The PDK used here is ASAP7 with modified .lib files: the timing, capacitance and power values were changed, while the .lef, .gds and wire RC files are unchanged. All results below are for the modified .lib, and differ from what the original PDK gives.

## config.mk

```make
export PLATFORM = asap7
export DESIGN_NAME = shift_reg_piso
export DESIGN_NICKNAME = d
export VERILOG_FILES = /design/src/rtl/shift_reg_piso.sv
export SDC_FILE = /design/constraint.sdc
export NUM_CORES = 1
export LEC_CHECK = 0
export ABC_AREA = 1
export BC_NLDM_LIB_FILES = /design/modified/asap7sc7p5t_AO_RVT_FF_nldm_211120.lib /design/modified/asap7sc7p5t_INVBUF_RVT_FF_nldm_220122.lib /design/modified/asap7sc7p5t_OA_RVT_FF_nldm_211120.lib /design/modified/asap7sc7p5t_SIMPLE_RVT_FF_nldm_211120.lib /design/modified/asap7sc7p5t_SEQ_RVT_FF_nldm_220123.lib
export BUFFER_PORTS_ARGS = -buffer_cell BUFx3_ASAP7_75t_R
export CAP_MARGIN = 20
export CORE_AREA = 2 2 6.1 6.3
export CORNER = BC
export CTS_CLUSTER_DIAMETER = 8
export DETAILED_ROUTE_END_ITERATION = 10
export DIE_AREA = 0 0 8.1 8.3
export SYNTH_ARGS = -nofsm -noshare
export SYNTH_HDL_FRONTEND = slang
export SYNTH_SLANG_ARGS = --single-unit
```

## constraint.sdc

```tcl
# times in ps, capacitances in fF
create_clock -name clk -period 100 [get_ports clk]
set_clock_uncertainty 15 [all_clocks]
set_input_delay 20 -clock clk [delete_from_list [all_inputs] [get_ports clk]]
set_output_delay 20 -clock clk [all_outputs]
set_load 5 [all_outputs]
```

## src/rtl/shift_reg_piso.sv

```systemverilog
// Parallel-in serial-out shift register: a load captures a word, and each enabled shift emits it MSB first.
// data_out comes straight from the register MSB. There is no handshake, so the upstream controller counts the shifts.
`timescale 1ns/1ps
module shift_reg_piso #(
  parameter int   WIDTH    = 4,
  parameter logic FILL_BIT = 1'b0
) (
  input  logic             clk,
  input  logic             rst_n,
  input  logic             load,
  input  logic             shift_en,
  input  logic [WIDTH-1:0] data_in,
  output logic             data_out
);

  logic [WIDTH-1:0] r_sreg;
  logic [WIDTH-1:0] w_sreg_nxt;

  // Load beats shift. data_in is only selected when load is high, so an undriven word cannot leak in.
  always_comb begin
    w_sreg_nxt = r_sreg;
    if (load)
      w_sreg_nxt = data_in;
    else if (shift_en)
      w_sreg_nxt = {r_sreg[WIDTH-2:0], FILL_BIT};
  end

  // rst_n is active-high despite its name.
  always_ff @(posedge clk or posedge rst_n) begin
    if (rst_n)
      r_sreg <= '0;
    else
      r_sreg <= w_sreg_nxt;
  end

  assign data_out = r_sreg[WIDTH-1];

endmodule

```

## asap7_excerpts/config.mk

```make
# Some lines of asap7/config.mk
# The design's config.mk overrides what is set with ?=.
export DONT_USE_CELLS          = *x1p*_ASAP7* *xp*_ASAP7*
export DONT_USE_CELLS          += SDF* ICG*
export PLACE_DENSITY ?= 0.60
export MIN_ROUTING_LAYER       ?= M2
export MIN_CLK_ROUTING_LAYER   ?= M4
export MAX_ROUTING_LAYER       ?= M7
```

## asap7_excerpts/tech.lef

```lef
# Some lines of asap7/lef/asap7_tech_1x_201209.lef
LAYER M1
  TYPE ROUTING ;
  DIRECTION VERTICAL ;
  PITCH 0.036 ;
  WIDTH 0.018 ;
END M1
LAYER M2
  TYPE ROUTING ;
  DIRECTION HORIZONTAL ;
  WIDTH 0.018 ;
  PITCH 0.045 0.036 ;
END M2
LAYER M3
  TYPE ROUTING ;
  DIRECTION VERTICAL ;
  PITCH 0.036 ;
  WIDTH 0.018 ;
END M3
LAYER M4
  TYPE ROUTING ;
  DIRECTION HORIZONTAL ;
  PITCH 0.048 ;
  WIDTH 0.024 ;
END M4
LAYER M5
  TYPE ROUTING ;
  DIRECTION VERTICAL ;
  PITCH 0.048 ;
  WIDTH 0.024 ;
END M5
LAYER M6
  TYPE ROUTING ;
  DIRECTION HORIZONTAL ;
  PITCH 0.064 ;
  WIDTH 0.032 ;
END M6
LAYER M7
  TYPE ROUTING ;
  DIRECTION VERTICAL ;
  PITCH 0.064 ;
  WIDTH 0.032 ;
  TYPE ROUTING ;
  DIRECTION VERTICAL ;
END M7
# Some lines of asap7/lef/asap7sc7p5t_28_R_1x_220121a.lef
SITE asap7sc7p5t
  CLASS CORE ;
  SIZE 0.054 BY 0.270 ;
END asap7sc7p5t
```

## asap7_excerpts/setRC.tcl

```tcl
# Some lines of asap7/setRC.tcl
# kohm/um and fF/um, for estimates until the routed wires are extracted.
set_layer_rc -layer M2 -resistance 4.62311E-02 -capacitance 1.84542E-01
set_layer_rc -layer M3 -resistance 3.63251E-02 -capacitance 1.53955E-01
set_layer_rc -layer M4 -resistance 2.03083E-02 -capacitance 1.89434E-01
set_layer_rc -layer M5 -resistance 1.93005E-02 -capacitance 1.71593E-01
set_layer_rc -layer M6 -resistance 1.18619E-02 -capacitance 1.76146E-01
set_layer_rc -layer M7 -resistance 1.25311E-02 -capacitance 1.47030E-01
set_wire_rc -signal -resistance 3.23151E-02 -capacitance 1.73323E-01
set_wire_rc -clock -resistance 5.13971E-02 -capacitance 1.44549E-01
```

## asap7_excerpts/modified/cells.lib

```liberty
/* Modified .lib (not the original ASAP7 values) */
/* Excerpt of the modified library that the flow read. It holds, for a selection of cell families,
   the type with the most total area after synthesis of the first run. It also covers part of the
   worst setup path after synthesis of the first run. Some of that path's arcs have their delay
   table, with only the index points near the path's slews and loads. Further tables are examples,
   with their first few index points only. All files have the units and conditions of the first.
   Other cells, attributes and tables are omitted. */
/* /design/modified/asap7sc7p5t_AO_RVT_FF_nldm_211120.lib (modified) */
library (asap7sc7p5t_AO_RVT_FF_nldm_211120) {
  delay_model : table_lookup;
  capacitive_load_unit (1,ff);
  leakage_power_unit : "1pW";
  time_unit : "1ps";
  voltage_unit : "1V";
  nom_voltage : 0.77;
  lu_table_template (delay_template_7x7_x1) {
    variable_1 : input_net_transition;
    variable_2 : total_output_net_capacitance;
  }
  cell (AOI21x1_ASAP7_75t_R) {
    area : 0.11664;
    leakage_power () {
      value : 88.8719;
    }
    pin (Y) {
      direction : output;
      function : "(!A1 * !B) + (!A2 * !B)";
      timing () {
        related_pin : "A1";
        timing_sense : negative_unate;
        timing_type : combinational;
        cell_rise (delay_template_7x7_x1) {
          index_1 ("5, 10");
          index_2 ("0.36, 0.72, 1.44");
          values ( \
            "5.61005, 6.58411, 8.44002", \
            "6.49385, 7.5767, 9.46477" \
          );
        }
      }
    }
    pin (A1) {
      direction : input;
      capacitance : 1.27698;
    }
    pin (A2) {
      direction : input;
      capacitance : 1.12246;
    }
    pin (B) {
      direction : input;
      capacitance : 1.27887;
    }
  }
}
/* /design/modified/asap7sc7p5t_INVBUF_RVT_FF_nldm_220122.lib (modified) */
library (asap7sc7p5t_INVBUF_RVT_FF_nldm_211120) {
  lu_table_template (delay_template_7x7_x1) {
    variable_1 : input_net_transition;
    variable_2 : total_output_net_capacitance;
  }
  cell (BUFx12f_ASAP7_75t_R) {
    area : 0.26244;
    leakage_power () {
      value : 850.632;
    }
    pin (Y) {
      direction : output;
      function : "A";
      timing () {
        related_pin : "A";
        timing_sense : positive_unate;
        timing_type : combinational;
        cell_rise (delay_template_7x7_x1) {
          index_1 ("5, 10, 20");
          index_2 ("5.76, 11.52, 23.04");
          values ( \
            "10.4749, 12.1297, 14.991", \
            "11.8282, 13.4794, 16.3382", \
            "14.0427, 15.713, 18.5838" \
          );
        }
      }
    }
    pin (A) {
      direction : input;
      capacitance : 2.28954;
    }
  }
  cell (INVx2_ASAP7_75t_R) {
    area : 0.05832;
    leakage_power () {
      value : 103.067;
    }
    pin (Y) {
      direction : output;
      function : "!A";
      timing () {
        related_pin : "A";
        timing_sense : negative_unate;
        timing_type : combinational;
        cell_rise (delay_template_7x7_x1) {
          index_1 ("10, 20");
          index_2 ("5.76, 11.52, 23.04");
          values ( \
            "18.6189, 30.1455, 53.0347", \
            "23.9167, 35.438, 58.2034" \
          );
        }
      }
    }
    pin (A) {
      direction : input;
      capacitance : 1.01675;
    }
  }
}
/* /design/modified/asap7sc7p5t_OA_RVT_FF_nldm_211120.lib (modified) */
library (asap7sc7p5t_OA_RVT_FF_nldm_211120) {
  lu_table_template (delay_template_7x7_x1) {
    variable_1 : input_net_transition;
    variable_2 : total_output_net_capacitance;
  }
  cell (OAI21x1_ASAP7_75t_R) {
    area : 0.11664;
    leakage_power () {
      value : 185.896;
    }
    pin (Y) {
      direction : output;
      function : "(!A1 * !A2) + (!B)";
      timing () {
        related_pin : "A1";
        timing_sense : negative_unate;
        timing_type : combinational;
        cell_rise (delay_template_7x7_x1) {
          index_1 ("5, 10");
          index_2 ("0.72, 1.44, 2.88");
          values ( \
            "6.86169, 8.58604, 11.9223", \
            "8.21657, 9.91386, 13.2603" \
          );
        }
      }
    }
    pin (A1) {
      direction : input;
      capacitance : 1.31356;
    }
    pin (A2) {
      direction : input;
      capacitance : 1.14366;
    }
    pin (B) {
      direction : input;
      capacitance : 1.46162;
    }
  }
}
/* /design/modified/asap7sc7p5t_SIMPLE_RVT_FF_nldm_211120.lib (modified) */
library (asap7sc7p5t_SIMPLE_RVT_FF_nldm_250407) {
  lu_table_template (delay_template_7x7) {
    variable_1 : input_net_transition;
    variable_2 : total_output_net_capacitance;
  }
  power_lut_template (power_template_7x7) {
    variable_1 : input_transition_time;
    variable_2 : total_output_net_capacitance;
  }
  cell (NAND2x1_ASAP7_75t_R) {
    area : 0.08748;
    pin (Y) {
      direction : output;
      function : "(!A) + (!B)";
      timing () {
        related_pin : "A";
        timing_sense : negative_unate;
        timing_type : combinational;
        cell_fall (delay_template_7x7) {
          index_1 ("10, 20, 40");
          index_2 ("0.72, 1.44");
          values ( \
            "5.09084, 6.38974", \
            "5.95245, 7.45075", \
            "6.97648, 8.88521" \
          );
        }
      }
    }
    pin (A) {
      direction : input;
      capacitance : 1.10056;
    }
    pin (B) {
      direction : input;
      capacitance : 1.10216;
    }
  }
  cell (NAND3x1_ASAP7_75t_R) {
    area : 0.16038;
    cell_leakage_power : 209.593;
    leakage_power () {
      value : 209.593;
    }
    pin (Y) {
      direction : output;
      function : "(!A) + (!B) + (!C)";
      timing () {
        related_pin : "B";
        timing_sense : negative_unate;
        timing_type : combinational;
        cell_rise (delay_template_7x7) {
          index_1 ("5, 10");
          index_2 ("0.72, 1.44");
          values ( \
            "7.25175, 8.83748", \
            "8.46004, 10.0586" \
          );
        }
      }
      internal_power () {
        related_pin : "C";
        rise_power (power_template_7x7) {
          index_1 ("5, 10, 20");
          index_2 ("0.72, 1.44");
          values ( \
            "1.179, 1.18127", \
            "1.16027, 1.16238", \
            "1.14663, 1.14866" \
          );
        }
      }
    }
    pin (A) {
      direction : input;
      capacitance : 1.44909;
    }
    pin (B) {
      direction : input;
      capacitance : 1.4096;
    }
    pin (C) {
      direction : input;
      capacitance : 1.36008;
    }
  }
  cell (NOR2x2_ASAP7_75t_R) {
    area : 0.1458;
    cell_leakage_power : 129.365;
    leakage_power () {
      value : 129.365;
    }
    pin (Y) {
      direction : output;
      function : "(!A * !B)";
      timing () {
        related_pin : "A";
        timing_sense : negative_unate;
        timing_type : combinational;
        cell_rise (delay_template_7x7) {
          index_1 ("5, 10");
          index_2 ("1.44, 2.88");
          values ( \
            "6.96629, 8.93306", \
            "8.19213, 10.2273" \
          );
        }
      }
      internal_power () {
        related_pin : "B";
        rise_power (power_template_7x7) {
          index_1 ("5, 10, 20");
          index_2 ("1.44, 2.88, 5.76");
          values ( \
            "2.03528, 2.08043, 2.11494", \
            "1.98471, 2.02794, 2.07129", \
            "1.97791, 1.99204, 2.02868" \
          );
        }
      }
    }
    pin (A) {
      direction : input;
      capacitance : 1.60232;
    }
    pin (B) {
      direction : input;
      capacitance : 1.6922;
    }
  }
  cell (TIEHIx1_ASAP7_75t_R) {
    area : 0.04374;
    cell_leakage_power : 1.04646;
    leakage_power () {
      value : 1.04646;
    }
    pin (H) {
      direction : output;
      function : "1";
    }
  }
}
/* /design/modified/asap7sc7p5t_SEQ_RVT_FF_nldm_220123.lib (modified) */
library (asap7sc7p5t_SEQ_RVT_FF_nldm_220123) {
  lu_table_template (delay_template_7x7) {
    variable_1 : input_net_transition;
    variable_2 : total_output_net_capacitance;
  }
  power_lut_template (passive_power_template_7x1) {
    variable_1 : input_transition_time;
  }
  cell (DFFASRHQNx1_ASAP7_75t_R) {
    area : 0.37908;
    leakage_power () {
      value : 278.38;
    }
    pin (QN) {
      direction : output;
      function : "IQN";
      timing () {
        related_pin : "CLK";
        timing_sense : non_unate;
        timing_type : rising_edge;
        cell_fall (delay_template_7x7) {
          index_1 ("5, 10");
          index_2 ("0.72, 1.44, 2.88");
          values ( \
            "42.7312, 47.3156, 54.7052", \
            "44.5239, 49.1141, 56.5046" \
          );
        }
      }
    }
    pin (CLK) {
      direction : input;
      capacitance : 0.377364;
      internal_power () {
        when : "(!D * !RESETN * !SETN * !QN)";
        rise_power (passive_power_template_7x1) {
          index_1 ("5, 10, 20");
          values ( \
            "0.364605, 0.359329, 0.354219" \
          );
        }
      }
    }
    pin (D) {
      direction : input;
      capacitance : 0.467572;
    }
    pin (RESETN) {
      direction : input;
      capacitance : 0.602182;
    }
    pin (SETN) {
      direction : input;
      capacitance : 0.873345;
    }
    ff (IQN,IQNN) {
      clear : "!SETN";
      clocked_on : "CLK";
      next_state : "!D";
      preset : "!RESETN";
    }
  }
}
```

(results with the modified .lib)
Word-level counts from Yosys, hierarchy flattened. Cells that the tools add are included.

Register bits after elaboration: 4. Bits of input ports: 8. Output and inout bits: 1. Logic and storage cells: 4.

Mux-type cells: 2. Reductions and logical operators: 1.

Operator list (number): 4-bit two-way mux (2); 2-bit nonzero test (1).

Longest topological paths before layout. Gate-level depths: netlist of the first run.

Depth in word-level cells: 2. Depth in mapped cells: 4. Depth with buffers taken out: 3.

Worst setup path after synthesis of the first run. Ideal clock, no wire load.

Path kind: register to register. Start: reg, netlist name r_sreg[3]. End: reg r_sreg[3]. Setup time: 17.5 ps. Data arrival time: 82.9 ps. Required time: 67.5 ps. Path slack: -15.4 ps. Cell stages (with the launch flop): 4. Path buffers: 0. Period minus slack after synthesis: 115.4 ps. Cell sequence: DFFASRHQNx1 > INVx2 > NAND2x1 > NAND3x1.

RTL lines: end signal, assigned (RTL line 33) `r_sreg <= w_sreg_nxt;`; end, declared (RTL line 16) `logic [WIDTH-1:0] r_sreg;`.

Worst setup path after layout of the first run.
Start: reg r_sreg[3]. End: out data_out.

RTL lines: end, declared (RTL line 13) `output logic data_out`.

No word-level cell between the ends.

Cells and area after synthesis of the first run, for the excerpt's cell types.
Instances and area: DFFASRHQNx1 (number 4, area 1.516 um^2); NAND3x1 (number 4, area 0.642 um^2); NAND2x1 (number 5, area 0.437 um^2); NOR2x2 (number 2, area 0.292 um^2); BUFx12f (number 1, area 0.262 um^2); INVx2 (number 3, area 0.175 um^2); AOI21x1 (number 1, area 0.117 um^2); OAI21x1 (number 1, area 0.117 um^2); TIEHIx1 (number 1, area 0.044 um^2); types not in the excerpt (5) (number 7, area 0.554 um^2); total (number 29, area 4.155 um^2).

Cell delays on the worst setup path before layout of the first run. Ideal clock, no wire load.

Path kind: register to register. Launch clock arrival: 0.0 ps.

Arcs: DFFASRHQNx1 (pins CLK to QN, edges rise to fall, slew at the input 0.0 ps, load 1.02 fF, arc delay 42.8 ps); INVx2 (pins A to Y, edges fall to rise, slew at the input 19.1 ps, load 6.10 fF, arc delay 24.1 ps); NAND2x1 (pins A to Y, edges rise to fall, slew at the input 32.8 ps, load 1.36 fF, arc delay 8.2 ps); NAND3x1 (pins B to Y, edges fall to rise, slew at the input 9.7 ps, load 0.47 fF, arc delay 7.8 ps).

Data arrival time: 82.9 ps. Required time: 67.5 ps. Path slack: -15.4 ps.

(results with the modified .lib)
==> results of run 1 <==
==> cell usage after synthesis (2+ instances only) <==
| cell | number | area [um2] |
|---|---|---|
| NAND3x1 | 4 | 0.642 |
| NAND2x1 | 5 | 0.437 |
| DFFASRHQNx1 | 4 | 1.52 |
| INVx1 | 3 | 0.131 |
| NOR2x2 | 2 | 0.292 |
| INVx2 | 3 | 0.175 |
==> worst reg2reg max path, stage delays in order (launching register included) <==
cell,delay (ps)
DFFASRHQNx1,48
INVx3,13
BUFx3,13
NAND2x1,5
NAND3x1,9
==> cell type report <==
type	instances	area, um2	area share
multi-input combinational	15	1.85	0.281
tap	30	0.875	0.133
sequential	4	1.52	0.230
tie	4	0.175	0.0265
inverter	7	0.437	0.0664
timing repair buffer	18	1.52	0.230
clock buffer	3	0.219	0.0332
==> cell families (layout without fill, tap and decap cells) <==
kind of cell,Yosys count,count (layout),share of synthesized area
compound gates,3,3,0.0807
buf+inv,9,28,0.179
flops,4,4,0.365
other cells,1,4,0.0105
simple gates,12,12,0.365
==> final timing paths <==
check / cells after the start / startpoint / slack, ps / to
max: 2 / r_sreg[3] / -31 / data_out
min: 4 / data_in[0] / 2 / r_sreg[0]
max reg2reg: 4 / r_sreg[3] / -19 / r_sreg[3]
min reg2reg: 3 / r_sreg[1] / 39 / r_sreg[2]
max in group asynchronous: 4 / rst_n / 56 / r_sreg[3]
min in group asynchronous: 4 / rst_n / 5 / r_sreg[2]
==> power groups by stage <==
stage | Clock, mW | Sequential (mW) | Combinational [mW]
floorplan | 0 | 0.0627 | 0.0416
global placement | 0 | 0.0628 | 0.0537
detailed placement | 0 | 0.0629 | 0.0539
CTS | 0.0794 | 0.0623 | 0.0680
global route | 0.0826 | 0.0625 | 0.0715
finish | 0.0784 | 0.0623 | 0.0688
==> placed cells by master, fill, tap and decap left out <==
cell          n
NAND3x1       4
INVx2         4
AO21x2        1
INVx3         1
OAI21x1       1
BUFx3         9
NAND2x2       1
TIEHIx1       4
NAND2x1       5
INVx1         1
BUFx6f        1
AOI21x1       1
DFFASRHQNx1   4
NOR2x2        2
BUFx2        11
INVx4         1
==> stage by stage <==
step	setup WS [ps]	power, mW	std cells	hold WS [ps]	TNS, ps
finish	-31.4	0.210	81	1.82	-71.5
global placement	-9.78	0.117	69	10.6	-36.6
detailed placement	-10.6	0.117	69	10.5	-38.5
CTS	-31.4	0.210	80	0.776	-68.7
global route	-34.5	0.217	81	1.51	-85.2
floorplan	-14.2	0.104	32	1.45	-28.1
==> per-layer routing <==
metal  global-route usage  vias to the layer above  wire, um
M7                      0                        -         0
M1                      -                      124         -
M3                 0.0200                       17        24
M5                 0.0243                        0        10
M2                 0.0228                      145        26
M4                0.00720                        7         6
M6                      0                        0         0
==> repair_timing <==
| action | 4_1_cts | 5_1_grt |
|---|---|---|
| pin swaps | 0 | 1 |
| setup buffers | 1 | 1 |
| cloned | 0 | 0 |
| hold buffers | 7 | 1 |
| endpoints found under the hold margin | 7 | 1 |
| setup endpoints to repair | 5 | 5 |
| resized for setup | 2 | 0 |
==> impl_metrics.csv, run 1 <==
group,metric,value,unit
clock_network,clk_latency,21,ps
layout,final.fill_count,98,
synthesis,synth.distinct_cells,14,
layout,final_util,0.407,
drt,drt-vias-per-instance,3.62,
power,seqPwrFrac,0.297,
floorplan,coreArea,16.2,um2
synthesis,syn_inst,29,
power,p_comb_frac,0.328,
power,internal_power,159,uW
sta,hold_viol,0,
global_route,grt_pass1_wl,111,um
run_status,status,"finished with violations",
floorplan,fp.dieH,8.30,um
worst_hold_path,hold_class,"primary input to register",
global_route,grt_overflow,0,
sta,fin_crit_sh,1.31,
setup_path,start_kind,"register",
sta,finalSetupViolCount,5,
sta,drv_slew,0,
placement,port_buffers,8,
sta,slew_headroom,0.913,
drt,vias,293,
clock_network,clockBufferDepth,2,
floorplan,die_x,8.10,um
sta,rsz0062_at_grt,"true",
synthesis,syn_area,4.16,um2
sta,fin_crit,131,ps
synthesis,syn_area_per_cell,0.143,um2
power,leakage,5.27,nW
synthesis,synth.ff_latch_count,4,
floorplan,ios,9,
drt,drt-initial-drc-count,0,
setup_path,cp_num_buf_inv,2,
placement,globalplace.congestion,0.465,
drt,drtAntennaViolNets,0,
layout,area_delta_synth_final,58.6,%
setup_path,end_kind,"primary output",
drt,drc,0,
floorplan,initial_core_util,0.257,
clock_network,cts-root-buf,"BUFx2",
floorplan,rows,15,
power,p_clk_frac,0.374,
power,ir_drop,0.00519,V
synthesis,seq_area_frac_synth,0.365,
global_route,first_global_vias,272,
setup_path,critPathMaxStageDelay,48,ps
drt,drt_wl_total,68,um
layout,n_antenna_cell,0,
placement,placed_cell_area,5.64,um2
setup_path,arrival,96,ps
power,power_density,31800,nW/um2
synthesis,async_reset_ff_frac,1.00,
setup_path,critPathSlowestCell,"DFFASRHQNx1",
synthesis,synth_ff_type,"DFFASRHQNx1",
global_route,grt_util_all_layers,0.0144,
sta,worst_slew_pin_slew,28.0,ps
setup_path,criticalPathCategory,"register to primary output",
clock_network,numClockSinks,4,
clock_network,clk_pin_slew,6,ps
layout,drive_gt1_frac,0.608,
setup_path,crit_family,"flip-flops",
clock_network,cts_tree,"built",
setup_path,crit_chain,"INVx3 > BUFx6f",
flow_run,cap_violations,0,
placement,hpwl,56.1,um
layout,nets,61,
power,swShare,0.241,
floorplan,dieArea,67.2,um2
sta,fmax,7610,MHz
clock_network,htreeDepth,1,
sta,setup_slack,-31.4,ps
clock_network,cts_buffers,3,
drt,dr.pass1.iters,1,
layout,largest_reg_flops,4,
run_status,violations,"setup timing",
layout,largestRegisters,"r_sreg: 4 flops",
synthesis,yosysWarnings,1,
setup_path,required,65,ps
drt,routedWlPerCell,0.840,um
power,p_switching,50.4,uW
setup_path,crit_fanout,2,
global_route,grt_max_degree,6,
layout,largest_register,"r_sreg",
layout,final_cell_area,6.59,um2
Power figures use the tool's default switching activity.
==> run 2, diff against run 1 <==
Settings changed: CELL_PAD_IN_SITES_DETAIL_PLACEMENT from default to 1, CELL_PAD_IN_SITES_GLOBAL_PLACEMENT from default to 1, PLACE_DENSITY_LB_ADDON from default to 0.1, REMOVE_ABC_BUFFERS from default to 1.
(results with the modified .lib)
==> run 2 against run 1 <==
  * The run still ends with setup timing unresolved
  * Critical path depth stayed put
  * Non-clock buffer count grew 1
  * Sequential power hardly changed
  * Combinational power increased by 2%
  * Critical endpoint unchanged
  * Largest cell class unchanged
  * Largest power group unchanged
==> impl_metrics.csv, run 2 (same netlist as run 1, synthesis figures left out) <==
group,metric,value,unit
global_route,first_global_vias,327,
drt,dr.pass1.iters,2,
layout,nets,62,
sta,hold_viol,0,
setup_path,end_kind,"primary output",
power,ir_drop,0.00546,V
drt,drc,0,
clock_network,htreeDepth,1,
layout,n_antenna_cell,0,
setup_path,required,65,ps
sta,fin_crit,131,ps
run_status,status,"finished with violations",
clock_network,cts-root-buf,"BUFx2",
power,internal_power,160,uW
power,p_comb_frac,0.333,
sta,finalSetupViolCount,5,
sta,drv_slew,0,
drt,m4WireLength,8,um
layout,layout_common_cells,"BUFx2 (11), BUFx3 (10), INVx2 (5), NAND2x1 (5)",
global_route,grt_util_all_layers,0.0166,
drt,drtAntennaViolNets,0,
setup_path,arrival,96,ps
drt,m2Wirelength,25,um
sta,finalSetupTns,-71.2,ps
sta,fin_crit_sh,1.31,
setup_path,r2r-start,"r_sreg[3]",
sta,worst_slew_pin_slew,27.9,ps
sta,rsz0062_at_grt,"true",
floorplan,ios,9,
clock_network,clk_pin_slew,6,ps
global_route,grt_max_degree,6,
clock_network,clk_latency,21,ps
power,p_switching,50.3,uW
worst_hold_path,hold_class,"primary input to register",
clock_network,clockBufferDepth,2,
layout,final_common_cell,"BUFx2",
power,swShare,0.239,
floorplan,initial_core_util,0.257,
drt,vias,284,
drt,top_layer,"M5",
global_route,grt_overflow,0,
layout,largestRegisters,"r_sreg: 4 flops",
flow_run,cap_violations,0,
run_status,violations,"setup timing",
drt,drt_wl_total,77,um
setup_path,worstSetupStartpoint,"r_sreg[3]",
placement,globalplace.congestion,0.465,
layout,final_util,0.412,
clock_network,cts_buffers,3,
drt,routedWlPerCell,0.939,um
placement,hpwl,68,um
floorplan,coreArea,16.2,um2
worst_hold_path,min_from,"data_in[0]",
drt,dr_wl_m3,32,um
layout,area_delta_synth_final,60.4,%
layout,drive_gt1_frac,0.615,
setup_path,crit_fanout,2,
power,p_clk_frac,0.371,
clock_network,cts_tree,"built",
sta,setup_slack,-31.5,ps
sta,slew_headroom,0.913,
drt,drt-initial-drc-count,3,
floorplan,dieArea,67.2,um2
floorplan,fp.dieH,8.30,um
power,leakage,5.36,nW
clock_network,numClockSinks,4,
drt,drt-vias-per-instance,3.46,
power,seqPwrFrac,0.295,
setup_path,criticalPathCategory,"register to primary output",
layout,largest_reg_flops,4,
layout,largest_register,"r_sreg",
floorplan,die_x,8.10,um
global_route,grt_pass1_wl,134,um
placement,port_buffers,8,
setup_path,start_kind,"register",
power,power_density,31600,nW/um2
sta,fmax,7610,MHz
floorplan,rows,15,
[run 2: cell types whose count changed in the layout (fill, tap and decap cells not counted)]
| cell | before | now |
|---|---|---|
| INVx2 | 4 | 5 |
| BUFx3 | 9 | 10 |
| INVx3 | 1 | 0 |
[run 2: cell type report]
cell class	count	area [um2]
well taps	30	0.875
tie cells	4	0.175
fillers	111	9.52
flip-flops and latches	4	1.52
repair buffers	19	1.60
inverters	7	0.423
multi-input cells	15	1.85
clock buffers	3	0.219
[run 2: path summary, 6_finish.rpt]
check / end / cells past startpoint / slack, ps
max: data_out / 2 / -31
min: r_sreg[0] / 4 / 2
max reg2reg: r_sreg[3] / 4 / -19
min reg2reg: r_sreg[3] / 3 / 41
max in group asynchronous: r_sreg[0] / 4 / 55
min in group asynchronous: r_sreg[2] / 4 / 5
[run 2: power by group through the flow]
stage | combinational [mW] | clock [mW] | sequential (mW)
finish | 0.0702 | 0.0781 | 0.0622
global route | 0.0733 | 0.0807 | 0.0625
CTS | 0.0699 | 0.0785 | 0.0623
detailed placement | 0.0552 | 0 | 0.0623
global placement | 0.0549 | 0 | 0.0622
floorplan | 0.0299 | 0 | 0.0619
[run 2: timing repair]
item | in CTS | in global routing
endpoints found under the hold margin | 7 | 1
hold buffers | 7 | 1
setup endpoints to repair | 5 | 5
pin swaps | 3 | 1
gates resized for setup | 3 | 0
setup buffers | 1 | 1
[run 2: metal layers]
layer / vias to the layer above / track usage
M1: 126 / -
M2: 141 / 0.0234
M3: 11 / 0.0297
M4: 6 / 0.00780
M5: 0 / 0.0230
M6: 0 / 0
M7: - / 0
[run 2: worst max-delay path: stages (launching register included)]
cell	delay [ps]
DFFASRHQNx1	46
INVx2	14
BUFx6f	14
[run 2: through the flow]
stage               hold slack [ps]  cells  power (mW)  setup WS, ps  instance area [um2]
finish                         2.21     82       0.210         -31.5                 6.66
global route                   2.26     82       0.217         -35.3                 6.66
CTS                            1.02     81       0.211         -32.4                 6.59
detailed placement             10.5     70       0.118         -11.8                 5.69
global placement               10.5     70       0.117         -10.4                 5.69
floorplan                      1.45     30      0.0919         -15.4                 3.94
==> run 3, diff against run 2 <==
Settings changed: RECOVER_POWER from default to 100.
(results with the modified .lib)
==> run 3 against run 2 <==
  * The flow still finishes with violations (setup timing)
  * Combinational power down 0.7%
  * Hold slack unchanged
  * Global-route usage unchanged
  * First-iteration DRC count unchanged
  * Final cell count unchanged
  * Register-to-register slack about the same
  * Count of clock-buffer cells in the layout unchanged
  * Clock power about the same
  * Critical path depth unchanged
  * Non-clock buffer count unchanged
  * Sequential power about the same
  * Largest power group unchanged
==> impl_metrics.csv, run 3 (same netlist as run 1, synthesis figures left out) <==
group,metric,value,unit
global_route,m4_usage,0.00780,
clock_network,cts_tree,"built",
run_status,violations,"setup timing",
placement,port_buffers,8,
global_route,grt_max_degree,6,
sta,fin_crit_sh,1.31,
placement,globalplace.congestion,0.465,
floorplan,initial_core_util,0.257,
floorplan,dieArea,67.2,um2
floorplan,rows,15,
setup_path,required,65,ps
setup_path,crit_fanout,2,
global_route,first_global_vias,327,
layout,largest_register,"r_sreg",
clock_network,cts-root-buf,"BUFx2",
clock_network,numClockSinks,4,
sta,worst_slew_pin_slew,27.9,ps
drt,drt-vias-per-instance,3.46,
clock_network,clk_pin_slew,6,ps
sta,finalSetupViolCount,5,
global_route,busiest_layer,"M3",
floorplan,coreArea,16.2,um2
power,leakage,5.32,nW
clock_network,htreeDepth,1,
worst_hold_path,hold_class,"primary input to register",
clock_network,clk_latency,21,ps
floorplan,die_x,8.10,um
setup_path,worstSetupStartpoint,"r_sreg[3]",
setup_path,crit_chain,"INVx2 > BUFx6f",
run_status,status,"finished with violations",
placement,dp_slack,-11.8,ps
placement,hpwl,68,um
sta,drv_slew,0,
setup_path,criticalPathCategory,"register to primary output",
layout,final.fill_count,110,
sta,setup_slack,-31.5,ps
setup_path,arrival,96,ps
layout,largestRegisters,"r_sreg: 4 flops",
global_route,grt_pass1_wl,134,um
layout,largest_reg_flops,4,
sta,fmax,7610,MHz
drt,drt-initial-drc-count,3,
worst_hold_path,min_from,"data_in[0]",
power,power,210,uW
sta,rsz0062_at_grt,"true",
power,ir_drop,0.00545,V
drt,dr.pass1.iters,2,
clock_network,clockBufferDepth,2,
sta,whs,2.21,ps
drt,drc,0,
layout,final_common_cell,"BUFx2",
drt,routedWlPerCell,0.939,um
layout,area_delta_synth_final,60.0,%
setup_path,critPathSlowestCell,"DFFASRHQNx1",
clock_network,cts_buffers,3,
flow_run,cap_violations,0,
setup_path,critPathMaxStageDelay,46,ps
worst_hold_path,hold_depth,4,
floorplan,ios,9,
setup_path,rr_worst_depth,4,
layout,drive_gt1_frac,0.615,
layout,n_antenna_cell,0,
drt,drt_wl_total,77,um
sta,fin_crit,131,ps
global_route,grt_util_all_layers,0.0166,
drt,vias,284,
global_route,use_m3,0.0297,
layout,layout_common_cells,"BUFx2 (12), BUFx3 (9), INVx2 (5), NAND2x1 (5)",
setup_path,start_kind,"register",
floorplan,fp.dieH,8.30,um
setup_path,end_kind,"primary output",
layout,nets,62,
global_route,grt_use_m2,0.0234,
global_route,grt_overflow,0,
sta,slew_headroom,0.913,
sta,hold_viol,0,
layout,fin_cells,82,
setup_path,r2r-start,"r_sreg[3]",
power,power_density,31600,nW/um2
drt,drtAntennaViolNets,0,
placement,dp_cells,70,
layout,final_util,0.411,
-- run 3: cell count changes in the layout (fill, tap and decap cells not counted) --
cell / change
BUFx3: -1
BUFx2: +1
-- run 3: final cells by class --
type                       instances  area, um2  share of cell area
tie                                4      0.175              0.0263
multi-input combinational         15       1.85               0.279
inverter                           7      0.423              0.0636
clock buffer                       3      0.219              0.0329
timing repair buffer              19       1.59               0.239
tap                               30      0.875               0.132
sequential                         4       1.52               0.228
-- run 3: path summary, 6_finish.rpt --
kind / endpoint / slack, ps
worst min register to register: r_sreg[3] / 41
min in group asynchronous: r_sreg[2] / 6
worst max-delay path: data_out / -31
max in group asynchronous: r_sreg[0] / 55
worst min-delay path: r_sreg[0] / 2
worst max register to register: r_sreg[3] / -19
-- run 3: power breakdown --
group          internal [mW]  total [mW]  switching, mW
logic                 0.0414      0.0697         0.0283
registers             0.0597      0.0622        0.00253
clock network         0.0587      0.0781         0.0194
total                  0.160       0.210         0.0502
-- run 3: what timing repair did --
| item | CTS | global route |
|---|---|---|
| resized for setup | 3 | 0 |
| setup buffers | 1 | 1 |
| endpoints found under the hold margin | 7 | 1 |
| setup endpoints to repair | 5 | 5 |
| hold buffers | 7 | 1 |
| pin swaps | 3 | 1 |
-- run 3: critical path: cells and delay by family, from the launching register on --
kind | cells | cell delay [ps]
buffers and inverters | 2 | 28
flip-flops | 1 | 46
-- run 3: metal layers --
| layer | up-vias | routed length, um |
|---|---|---|
| M2 | 141 | 25 |
| M3 | 11 | 32 |
| M7 | - | 0 |
| M6 | 0 | 0 |
| M1 | 126 | - |
| M4 | 6 | 8 |
| M5 | 0 | 10 |
-- run 3: through the flow --
| step | TNS, ps | cell area (um2) |
|---|---|---|
| floorplan | -34.7 | 3.94 |
| global placement | -45.9 | 5.69 |
| detailed placement | -50.9 | 5.69 |
| CTS | -72.3 | 6.59 |
| global route | -88.9 | 6.65 |
| finish | -71.2 | 6.65 |
